===== config.mk =====
export PLATFORM = ihp-sg13g2
export DESIGN_NAME = tiny_nn_stream_arb
export DESIGN_NICKNAME = d
export VERILOG_FILES = /design/src/rtl/tiny_nn_stream_arb.sv
export SDC_FILE = /design/constraint.sdc
export NUM_CORES = 1
export LEC_CHECK = 0
export BUFFER_PORTS_ARGS = -buffer_cell sg13g2_buf_2
export CAP_MARGIN = 40
export CORE_UTILIZATION = 40
export CTS_BUF_LIST = sg13g2_buf_16
export CTS_CLUSTER_SIZE = 4
export DETAILED_ROUTE_END_ITERATION = 6
export PLACE_DENSITY_LB_ADDON = 0.2
export SLEW_MARGIN = 10
export SYNTH_ARGS = -nofsm -noshare
export SYNTH_HDL_FRONTEND = slang
export SYNTH_SLANG_ARGS = --single-unit

===== constraint.sdc =====
create_clock -name clk_i -period 1.7 [get_ports clk_i]
set_clock_uncertainty 0.2 [all_clocks]
set_input_delay 0.34 -clock clk_i [delete_from_list [all_inputs] [get_ports clk_i]]
set_output_delay 0.34 -clock clk_i [all_outputs]
set_load 0.01 [all_outputs]

===== src/rtl/tiny_nn_stream_arb.sv =====
// Packet-granular arbiter for the tiny NN accelerator's 16-bit command/data input; returns
// convolve result bytes to their owner. Define TINY_NN_ARB_FIXED_PRIO_EN for fixed priority.
module tiny_nn_stream_arb #(
    parameter int unsigned NumReq        = 2,
    parameter int unsigned CountWidth    = 12,
    parameter int unsigned ParamWords    = 8,
    parameter logic [15:0] IdleWord      = 16'hFFFF,
    parameter logic [3:0]  CmdOpConvolve = 4'h1
) (
    input  logic                      clk_i,
    input  logic                      rst_ni,
    input  logic [NumReq-1:0]         req_valid_i,
    input  logic [NumReq*16-1:0]      req_data_i,
    output logic [NumReq-1:0]         req_ready_o,
    output logic [15:0]               nn_data_o,
    input  logic [7:0]                nn_data_i,
    output logic                      res_valid_o,
    output logic [$clog2(NumReq)-1:0] res_id_o,
    output logic [7:0]                res_data_o,
    output logic                      busy_o,
    output logic [NumReq-1:0]         underrun_o,
    input  logic                      clear_err_i
);

    localparam int unsigned    IdW       = $clog2(NumReq);
    localparam int unsigned    PcW       = (ParamWords > 1) ? $clog2(ParamWords) : 1;
    localparam int unsigned    EcW       = CountWidth + 1;
    localparam logic [PcW-1:0] ParamLast = PcW'(ParamWords - 1);

    localparam logic [1:0] StIdle  = 2'd0;
    localparam logic [1:0] StParam = 2'd1;
    localparam logic [1:0] StExec  = 2'd2;

    function automatic logic is_convolve(input logic [15:0] hdr);
        return (hdr[15:12] == CmdOpConvolve);
    endfunction

    function automatic logic [15:0] req_word(input logic [NumReq*16-1:0] data,
                                             input logic [IdW-1:0]       id);
        return data[{id, 4'b0000} +: 16];
    endfunction

    logic [1:0]            state_r;
    logic [1:0]            next_state_s;
    logic [IdW-1:0]        grant_r;
    logic [CountWidth-1:0] count_r;
    logic [PcW-1:0]        param_cnt_r;
    logic [EcW-1:0]        exec_cnt_r;
    logic [15:0]           nn_data_r;
    logic                  out_exec_r;
    logic [IdW-1:0]        out_id_r;
    logic                  res_valid_r;
    logic [IdW-1:0]        res_id_r;
    logic [7:0]            res_data_r;
    logic                  busy_r;
    logic [NumReq-1:0]     underrun_r;

    logic [NumReq-1:0]     ready_s;
    logic [15:0]           word_s;
    logic                  exec_word_s;
    logic [NumReq-1:0]     und_set_s;
    logic                  win_found_s;
    logic [IdW-1:0]        win_id_s;
    logic [15:0]           hdr_s;
    logic [15:0]           grant_word_s;

    assign hdr_s        = req_word(req_data_i, win_id_s);
    assign grant_word_s = req_word(req_data_i, grant_r);

`ifdef TINY_NN_ARB_FIXED_PRIO_EN
    // Fixed-priority winner search: lowest index wins.
    always_comb begin
        logic [IdW-1:0] cand;
        win_found_s = 1'b0;
        win_id_s    = '0;
        cand        = '0;
        for (int unsigned k = 32'd0; k < NumReq; k++) begin
            cand = IdW'(k);
            if (req_valid_i[cand] && !win_found_s) begin
                win_found_s = 1'b1;
                win_id_s    = cand;
            end else begin
                win_found_s = win_found_s;
            end
        end
    end
`else
    logic [IdW-1:0] last_r;

    // Round-robin winner search starting just after the last granted requester.
    always_comb begin
        logic [IdW-1:0] cand;
        win_found_s = 1'b0;
        win_id_s    = '0;
        cand        = '0;
        for (int unsigned k = 32'd1; k <= NumReq; k++) begin
            cand = IdW'((32'(last_r) + k) % NumReq);
            if (req_valid_i[cand] && !win_found_s) begin
                win_found_s = 1'b1;
                win_id_s    = cand;
            end else begin
                win_found_s = win_found_s;
            end
        end
    end

    // Pointer advances on every Idle grant, single-word packets included.
    always_ff @(posedge clk_i or negedge rst_ni) begin
        if (!rst_ni) begin
            last_r <= IdW'(NumReq - 1);
        end else if ((state_r == StIdle) && win_found_s) begin
            last_r <= win_id_s;
        end
    end
`endif

    // Next state, handshake and the word presented to the core this cycle.
    always_comb begin
        next_state_s = state_r;
        ready_s      = '0;
        word_s       = IdleWord;
        exec_word_s  = 1'b0;
        und_set_s    = '0;
        case (state_r)
            StIdle: begin
                if (win_found_s) begin
                    ready_s[win_id_s] = 1'b1;
                    word_s            = hdr_s;
                    if (is_convolve(hdr_s)) begin
                        next_state_s = StParam;
                    end else begin
                        next_state_s = StIdle;
                    end
                end else begin
                    word_s = IdleWord;
                end
            end
            StParam, StExec: begin
                // The core cannot stall: a missing word becomes fp zero but still uses its slot.
                ready_s[grant_r] = 1'b1;
                if (req_valid_i[grant_r]) begin
                    word_s = grant_word_s;
                end else begin
                    word_s             = 16'h0000;
                    und_set_s[grant_r] = 1'b1;
                end
                if (state_r == StParam) begin
                    if (param_cnt_r == ParamLast) begin
                        next_state_s = StExec;
                    end else begin
                        next_state_s = StParam;
                    end
                end else begin
                    exec_word_s = 1'b1;
                    if (exec_cnt_r == '0) begin
                        next_state_s = StIdle;
                    end else begin
                        next_state_s = StExec;
                    end
                end
            end
            default: begin
                next_state_s = StIdle;
            end
        endcase
    end

    // Packet bookkeeping: owner, length and the per-phase word counters.
    always_ff @(posedge clk_i or negedge rst_ni) begin
        if (!rst_ni) begin
            grant_r     <= '0;
            count_r     <= '0;
            param_cnt_r <= '0;
            exec_cnt_r  <= '0;
        end else begin
            case (state_r)
                StIdle: begin
                    if (win_found_s && is_convolve(hdr_s)) begin
                        grant_r     <= win_id_s;
                        count_r     <= hdr_s[CountWidth-1:0];
                        param_cnt_r <= '0;
                    end
                end
                StParam: begin
                    param_cnt_r <= param_cnt_r + PcW'(1);
                    if (param_cnt_r == ParamLast) begin
                        // 2*(count+1)-1 without an adder: append a one below count.
                        exec_cnt_r <= {count_r, 1'b1};
                    end
                end
                StExec: begin
                    if (exec_cnt_r != '0) begin
                        exec_cnt_r <= exec_cnt_r - EcW'(1);
                    end
                end
                default: begin
                    param_cnt_r <= '0;
                end
            endcase
        end
    end

    // State and registered core-facing word.
    always_ff @(posedge clk_i or negedge rst_ni) begin
        if (!rst_ni) begin
            state_r    <= StIdle;
            busy_r     <= 1'b0;
            nn_data_r  <= IdleWord;
            out_exec_r <= 1'b0;
            out_id_r   <= '0;
        end else begin
            state_r    <= next_state_s;
            busy_r     <= (next_state_s != StIdle);
            nn_data_r  <= word_s;
            out_exec_r <= exec_word_s;
            out_id_r   <= grant_r;
        end
    end

    // Capture the core's byte one cycle after each Exec word is on its input.
    always_ff @(posedge clk_i or negedge rst_ni) begin
        if (!rst_ni) begin
            res_valid_r <= 1'b0;
            res_id_r    <= '0;
            res_data_r  <= 8'h00;
        end else begin
            res_valid_r <= out_exec_r;
            if (out_exec_r) begin
                res_id_r   <= out_id_r;
                res_data_r <= nn_data_i;
            end
        end
    end

    // Sticky gap flags; a new gap beats a simultaneous clear.
    always_ff @(posedge clk_i or negedge rst_ni) begin
        if (!rst_ni) begin
            underrun_r <= '0;
        end else begin
            underrun_r <= (underrun_r & ~{NumReq{clear_err_i}}) | und_set_s;
        end
    end

    assign req_ready_o = ready_s & {NumReq{rst_ni}};
    assign nn_data_o   = nn_data_r;
    assign res_valid_o = res_valid_r;
    assign res_id_o    = res_id_r;
    assign res_data_o  = res_data_r;
    assign busy_o      = busy_r;
    assign underrun_o  = underrun_r;

endmodule

==> flow_summary.json, run 1 <==
{
  "peakVddDrop_mv": 15.5,
  "dieArea_um2": 24300,
  "place_ws_ns": 0.0168,
  "cts_sinks": 63,
  "cts_tree": "done",
  "max_cap_viol_count": 0,
  "worst_slack_ns": 0.110,
  "wl_metal4_um": 148,
  "synth_cells": 329,
  "grt_first_pass_wirelength_um": 18500,
  "critPathKind": "reg2out",
  "drive_above_1_share_pct": 23.0,
  "die_w_um": 156,
  "startpoint": "state_r[1]",
  "synth_top_flop_cell": "dfrbpq_1",
  "grt_max_degree": 17,
  "die_h_um": 156,
  "hpwlAfterDp_um": 9270,
  "antenna_cells": 0,
  "grt_pass1_vias": 2852,
  "reg2reg_from": "exec_cnt_r[0]",
  "ant_nets": 0,
  "syn2layout_area_growth_pct": 27.6,
  "rsz0062_at_grt": "false",
  "core_area_um2": 14100,
  "cts.hold.buffers_added": 0,
  "min_from": "underrun_o[1]",
  "synth.avg_cell_area_um2": 17.8,
  "first_iter_violations": 137,
  "cts_buffer_depth": 2,
  "avgRoutedWirePerCell_um": 26.4,
  "setup_viol": 0,
  "num_rows": 31,
  "routed_wl_um": 11700,
  "ios": 76,
  "cts_buffers": 17,
  "io_buffers": 75,
  "maxClockFrequency_mhz": 629,
  "synth.ff_latch_count": 63,
  "syn-num-nets": 374,
  "end_kind": "output port",
  "overflow": 0,
  "dr.pass1.iters": 4,
  "power_density_nw_per_um2": 912,
  "status": "finished, violations left",
  "startpoint_type": "register",
  "wirelength_metal2_um": 6250,
  "clkTransAtPathRegs_ns": 0.02,
  "slew_viol_final": 0,
  "tap_cells": 0,
  "critPathMaxFanout": 7,
  "min_period_over_period_pct": 93.5,
  "violations": "fanout limit",
  "critPathArrivalTime_ns": 1.05,
  "clk_latency_ns": 0.21,
  "vias": 2655,
  "drc": 0,
  "tns_ns": 0,
  "htreeDepth": 4,
  "routed-wl-metal3_um": 5300,
  "worstPathRequired_ns": 1.16,
  "layout_common_cells": "80 x buf_2, 63 x dfrbpq_1, 47 x mux2_1",
  "hp-class": "reg2reg",
  "root_buffer": "buf_16",
  "max_slew.worst_pin.slew_ns": 0.275,
  "finalPower_mw": 6.82,
  "layout_commonest_cell": "buf_2",
  "gp_congestion": 0.510,
  "fin_crit_ns": 1.59,
  "start_util_pct": 41.5,
  "fanout_violations": 1,
  "hold_viol_final": 0,
  "ys_seq_area_share_pct": 52.7,
  "p_leak_nw": 474,
  "synth.distinct_cells": 25,
  "synth_warnings": 1,
  "grt_usage_pct": 6.75,
  "syn_area_um2": 5860,
  "fin_nets": 489,
  "slew-limit-headroom_pct": 89.0,
  "vias_per_cell": 5.99,
  "antenna_found_initial": 0
}
[final cells by class]
type                    count  area, um2
fillers                   766       6640
flip-flops and latches     63       3090
multi-input cells         220       2470
repair buffers            115        996
clock buffers              17        771
inverters                  27        149
clock inverters             1       5.44
[critical path, cell delays in order, from the launching register on]
cell and delay [ns]:
dfrbpq_1 0.25, nand2b_1 0.13, inv_1 0.12, nor2_2 0.08, o21ai_1 0.09, and2_1 0.10, buf_2 0.08
[registers in the layout (all words and copies together) (netlist names)]
| name | count |
|---|---|
| res_valid_o | 1 |
| out_id_r | 1 |
| last_r | 1 |
| state_r | 2 |
| param_cnt_r | 3 |
| underrun_o | 2 |
| grant_r | 1 |
| res_id_o | 1 |
| exec_cnt_r | 13 |
| busy_o | 1 |
| res_data_o | 8 |
| count_r | 12 |
| out_exec_r | 1 |
| nn_data_o | 16 |
[metrics by stage]
stage / util [%] / instance area [um2] / hold WS, ns / cells
3_5_place_dp: 47.4 / 6690 / 0.0927 / 425
6_report: 52.9 / 7470 / 0.0946 / 443
4_1_cts: 52.9 / 7470 / 0.0940 / 443
5_1_grt: 52.9 / 7470 / 0.104 / 443
2_1_floorplan: - / 5860 / -0.00893 / 329
3_3_place_gp: 47.4 / 6690 / 0.0849 / 425
[kinds of logic (layout without fill, tap and decap cells)]
family          count (synthesis)  after routing  synth area share, %
buf+inv                        46            160                 5.30
flops                          63             63                 52.7
simple gates                   90             90                 13.9
compound gates                 83             83                 13.5
mux                            47             47                 14.6
[cell usage after synthesis (8+ instances only)]
cell / n / area share (%)
dfrbpq_1: 63 / 53
mux2_1: 47 / 15
o21ai_1: 44 / 6.8
inv_1: 26 / 2.4
a21oi_1: 23 / 3.6
nand2_1: 19 / 2.4
nor2b_1: 15 / 2.3
buf_1: 12 / 1.5
a22oi_1: 10 / 1.9
nand2b_1: 10 / 1.5
nor2_1: 9 / 1.1
nor3_1: 8 / 1.2
[routing by layer]
layer | up-vias | share of wire (%) | track usage, %
Metal5 | - | 0 | 0
Metal4 | 0 | 1.3 | 0
Metal3 | 36 | 45 | 10.7
Metal2 | 1207 | 53 | 17.0
Metal1 | 1412 | - | -
[path summary, 6_finish.rpt]
kind                            slack [ns]             end  depth (start not counted)
worst max-delay path                  0.11  req_ready_o[0]                          6
worst min-delay path                  0.09   underrun_o[1]                          2
worst max register to register        0.14   exec_cnt_r[8]                          6
worst min register to register        0.09   underrun_o[1]                          2
max in group asynchronous             0.55   nn_data_o[10]                          3
min in group asynchronous             0.16  param_cnt_r[0]                          1
[where the power goes]
| group | switching, mW | internal (mW) |
|---|---|---|
| logic | 0.835 | 0.798 |
| clock network | 0.529 | 1.44 |
| registers | 0.266 | 2.95 |
| total | 1.63 | 5.18 |
[what timing repair did]
action | in CTS | in global routing
endpoints found under the setup margin | 0 | 1
resized for setup | 0 | 1
setup buffers | 0 | 0
(Power assumes the default switching activity.)
==> run 2: changes to the inputs <==
--- a/config.mk
+++ b/config.mk
@@ -5,12 +5,12 @@
 export SDC_FILE = /design/constraint.sdc
 export NUM_CORES = 1
 export LEC_CHECK = 0
-export BUFFER_PORTS_ARGS = -buffer_cell sg13g2_buf_2
 export CAP_MARGIN = 40
 export CORE_UTILIZATION = 40
 export CTS_BUF_LIST = sg13g2_buf_16
 export CTS_CLUSTER_SIZE = 4
 export DETAILED_ROUTE_END_ITERATION = 6
+export DONT_BUFFER_PORTS = 1
 export PLACE_DENSITY_LB_ADDON = 0.2
 export SLEW_MARGIN = 10
 export SYNTH_ARGS = -nofsm -noshare
==> flow_summary.json, run 2 (synthesis gave the netlist of run 1 again) <==
{
  "grt_max_degree": 66,
  "largest_reg_flops": 16,
  "hp-class": "reg2reg",
  "cts_buffers": 17,
  "grt_usage_pct": 6.42,
  "dr.pass1.iters": 4,
  "critPathKind": "reg2out",
  "p_leak_nw": 512,
  "num_rows": 31,
  "worstPathRequired_ns": 1.16,
  "tns_ns": 0,
  "htreeDepth": 4,
  "io_buffers": 0,
  "overflow": 0,
  "antenna_found_initial": 0,
  "vias": 2333,
  "tap_cells": 0,
  "hpwlAfterDp_um": 8260,
  "start_util_pct": 41.5,
  "avgRoutedWirePerCell_um": 30.6,
  "finalPower_mw": 6.53,
  "max_cap_viol_count": 0,
  "routed_wl_um": 10900,
  "grt_first_pass_wirelength_um": 17000,
  "cp_top_family": "simple AND/OR/NAND/NOR gates",
  "min_period_over_period_pct": 91.9,
  "root_buffer": "buf_16",
  "peakVddDrop_mv": 7.35,
  "slew_viol_final": 0,
  "intPower_mw": 4.99,
  "die_h_um": 156,
  "fin_crit_ns": 1.56,
  "critPathBufInv": 1,
  "violations": "fanout limit",
  "ios": 76,
  "maxClockFrequency_mhz": 640,
  "max_slew.worst_pin.slew_ns": 0.290,
  "switching_share_pct": 23.6,
  "cts_sinks": 63,
  "fanout_violations": 1,
  "first_iter_violations": 133,
  "dp.cells": 339,
  "clk_latency_ns": 0.21,
  "critPathArrivalTime_ns": 1.02,
  "layout_common_cells": "63 x dfrbpq_1, 47 x mux2_1, 44 x o21ai_1",
  "drc": 0,
  "power_density_nw_per_um2": 975,
  "cts_buffer_depth": 2,
  "gp_congestion": 0.517,
  "critical-path-max-stage-delay_ns": 0.18,
  "fin_hold_ws_ns": 0.0313,
  "drive_above_1_share_pct": 6.44,
  "p_seq_share_pct": 50.0,
  "path_cells": "nand2b_1 -> nand2_1 -> buf_4 -> nand2b_1 -> o21ai_1 -> and2_1",
  "critPathSlowestCell": "dfrbpq_1",
  "p_sw_mw": 1.54,
  "status": "finished, violations left",
  "end_kind": "output port",
  "layout_commonest_cell": "dfrbpq_1",
  "ant_nets": 0,
  "setup_viol": 0,
  "antenna_cells": 0,
  "comb_power_share_pct": 19.9,
  "grt_pass1_vias": 2466,
  "critPathMaxFanout": 7,
  "die_w_um": 156,
  "startpoint_type": "register",
  "clkTransAtPathRegs_ns": 0.02,
  "vias_per_cell": 6.54,
  "slew-limit-headroom_pct": 88.4,
  "core_area_um2": 14100,
  "cts_tree": "done",
  "rsz0062_at_grt": "false",
  "hold_viol_final": 0,
  "path_common_cell": "nand2b_1",
  "final_cells": 357,
  "syn2layout_area_growth_pct": 14.3,
  "pwr-share-clk_pct": 30.1,
  "fin_nets": 403,
  "dieArea_um2": 24300,
  "fillers": 799
}
[run 2: cell count changes in the layout (fill, tap and decap cells not counted), sizes merged]
cell  delta
buf     -86
[run 2: worst paths after layout]
kind	startpoint	slack [ns]	to	depth (start not counted)
min	out_exec_r	0.03	res_valid_o	0
min in group asynchronous	rst_ni	0.04	nn_data_o[4]	0
max in group asynchronous	rst_ni	1.21	nn_data_o[15]	0
max reg2reg	exec_cnt_r[0]	0.16	exec_cnt_r[6]	8
max	last_r	0.14	req_ready_o[0]	6
min reg2reg	out_exec_r	0.03	res_valid_o	0
[run 2: layout make-up]
type	instances	area, um2	area share, %
inverter	27	151	2.25
clock buffer	17	771	11.5
multi-input combinational	220	2470	36.8
timing repair buffer	29	218	3.25
clock inverter	1	5.44	0.0813
sequential	63	3090	46.1
[run 2: timing repair]
| item | 4_1_cts | 5_1_grt |
|---|---|---|
| gates resized for setup | 0 | 4 |
| hold buffers | 0 | 0 |
| endpoints found under the setup margin | 0 | 2 |
| setup buffers | 0 | 0 |
[run 2: per-stage QoR]
| stage | setup slack (ns) | utilization [%] | area, um2 |
|---|---|---|---|
| global route | 0.0170 | 47.4 | 6700 |
| floorplan | 0.0955 | - | 5860 |
| finish | 0.138 | 47.4 | 6700 |
| detailed placement | 0.147 | 41.8 | 5910 |
| CTS | 0.00703 | 47.3 | 6680 |
| global placement | 0.169 | 41.8 | 5910 |
[run 2: layer usage]
layer	global-route usage [%]	vias to the layer above	wire (um)
Metal3	10.7	30	5100
Metal5	0	-	0
Metal2	15.5	1065	5640
Metal4	0	0	177
Metal1	-	1238	-
[run 2: worst register-to-register path, stage delays in order, from the launching register on]
cell      delay [ns]
dfrbpq_1        0.23
or4_1           0.29
nor4_2          0.11
nand2_1         0.08
o21ai_1         0.07
inv_2           0.09
buf_1           0.15
nor2b_1         0.10
a21o_1          0.10
[run 2: power groups by stage]
stage / registers (mW) / logic (mW) / clock network (mW)
2_1_floorplan: 3.16 / 1.05 / 0
3_3_place_gp: 3.28 / 1.28 / 0
3_5_place_dp: 3.28 / 1.31 / 0
4_1_cts: 3.27 / 1.31 / 2.00
5_1_grt: 3.33 / 1.48 / 2.05
6_report: 3.26 / 1.30 / 1.97
==> run 3: changes to the inputs <==
--- a/config.mk
+++ b/config.mk
@@ -6,8 +6,8 @@
 export NUM_CORES = 1
 export LEC_CHECK = 0
 export CAP_MARGIN = 40
-export CORE_UTILIZATION = 40
-export CTS_BUF_LIST = sg13g2_buf_16
+export CORE_UTILIZATION = 30
+export CTS_BUF_LIST = sg13g2_buf_8
 export CTS_CLUSTER_SIZE = 4
 export DETAILED_ROUTE_END_ITERATION = 6
 export DONT_BUFFER_PORTS = 1
==> flow_summary.json, run 3 (synthesis gave the netlist of run 1 again) <==
{
  "status": "finished, violations left",
  "violations": "fanout limit",
  "start_util_pct": 30.9,
  "antenna_cells": 0,
  "cts_tree": "done",
  "power_density_nw_per_um2": 904,
  "slew-limit-headroom_pct": 87.6,
  "die_h_um": 175,
  "grt_usage_pct": 5.36,
  "cts_sinks": 63,
  "wirelength_metal2_um": 6180,
  "vias_per_cell": 6.68,
  "drive_above_1_share_pct": 7.24,
  "critPathMaxFanout": 7,
  "gp_congestion": 0.528,
  "ios": 76,
  "min_period_over_period_pct": 91.7,
  "largest_reg_flops": 16,
  "first_iter_violations": 112,
  "rsz0062_at_grt": "false",
  "tap_cells": 0,
  "startpoint_type": "register",
  "dieArea_um2": 30500,
  "place_ws_ns": 0.124,
  "htreeDepth": 4,
  "layout_common_cells": "62 x dfrbpq_1, 47 x mux2_1, 44 x o21ai_1",
  "vias": 2397,
  "ant_nets": 0,
  "num_rows": 36,
  "multi_input_area_um2": 2460,
  "grt_pass1_vias": 2510,
  "grt_first_pass_wirelength_um": 18000,
  "clk_latency_ns": 0.22,
  "max_slew.worst_pin.slew_ns": 0.312,
  "worst_slack_ns": 0.142,
  "maxClockFrequency_mhz": 642,
  "hpwlAfterDp_um": 8810,
  "dr.pass1.iters": 4,
  "peakVddDrop_mv": 7.01,
  "slew_viol_final": 0,
  "wl_metal4_um": 87,
  "fillers": 1231,
  "critPathArrivalTime_ns": 1.02,
  "layout_commonest_cell": "dfrbpq_1",
  "hold_viol_final": 0,
  "routed-wl-metal3_um": 5330,
  "antenna_found_initial": 0,
  "core_area_um2": 18900,
  "p_leak_nw": 819,
  "overflow": 0,
  "fin_nets": 405,
  "end_kind": "output port",
  "avgRoutedWirePerCell_um": 32.3,
  "fin_hold_ws_ns": 0.0197,
  "cts_buffer_depth": 2,
  "register_area_um2": 3090,
  "max_cap_viol_count": 0,
  "drc": 0,
  "hp-class": "in2async",
  "tns_ns": 0,
  "worstPathRequired_ns": 1.16,
  "post-cts-setup-buffers": 0,
  "fin_crit_ns": 1.56,
  "fanout_violations": 1,
  "root_buffer": "buf_8",
  "die_w_um": 175,
  "routed_wl_um": 11600,
  "syn2layout_area_growth_pct": 8.21,
  "grt_max_degree": 66,
  "critPathKind": "reg2out",
  "setup_viol": 0,
  "cts_buffers": 17,
  "dp.cells": 341,
  "final_cells": 359,
  "clkTransAtPathRegs_ns": 0.03,
  "io_buffers": 0
}
[run 3: stage by stage]
step | power [mW] | utilization [%] | instance area (um2)
floorplan | 4.21 | - | 5860
global placement | 4.60 | 31.3 | 5930
detailed placement | 4.61 | 31.3 | 5930
CTS | 5.78 | 33.4 | 6340
global route | 6.07 | 33.5 | 6340
finish | 5.73 | 33.5 | 6340
[run 3: path summary, 6_finish.rpt]
path / startpoint / endpoint / slack, ns / depth (start not counted)
min in group clk_i: out_exec_r / res_valid_o / 0.02 / 0
setup reg to reg: exec_cnt_r[5] / exec_cnt_r[3] / 0.17 / 8
hold / removal: rst_ni / res_data_o[0] / 0.02 / 0
setup / recovery: state_r[1] / req_ready_o[0] / 0.14 / 5
hold reg to reg: out_exec_r / res_valid_o / 0.02 / 0
max in group asynchronous: rst_ni / exec_cnt_r[11] / 1.24 / 0
[run 3: timing repair]
item | CTS | global route
resized for setup | 0 | 2
setup endpoints to repair | 0 | 1
hold buffers | 0 | 0
[run 3: metal layers]
metal | share of wire [%] | GRT usage [%]
Metal5 | 0 | 0
Metal4 | 0.75 | 0
Metal3 | 46 | 8.62
Metal2 | 53 | 13.3
[run 3: final cells by class]
type                       instances  area share, %
multi-input combinational        220           38.8
inverter                          27           2.35
timing repair buffer              31           3.69
sequential                        63           48.7
clock buffer                      17           6.33
clock inverter                     1         0.0859
[run 3: power breakdown]
group / switching [mW] / internal, mW
registers: 0.319 / 2.95
clock network: 0.420 / 0.727
logic: 0.714 / 0.602
total: 1.45 / 4.28
[run 3: critical path: stages, from the launching register on]
cell and delay (ns):
dfrbpq_1 0.25, nand2b_1 0.10, inv_1 0.11, nor2_2 0.09, o21ai_1 0.10, and2_1 0.14
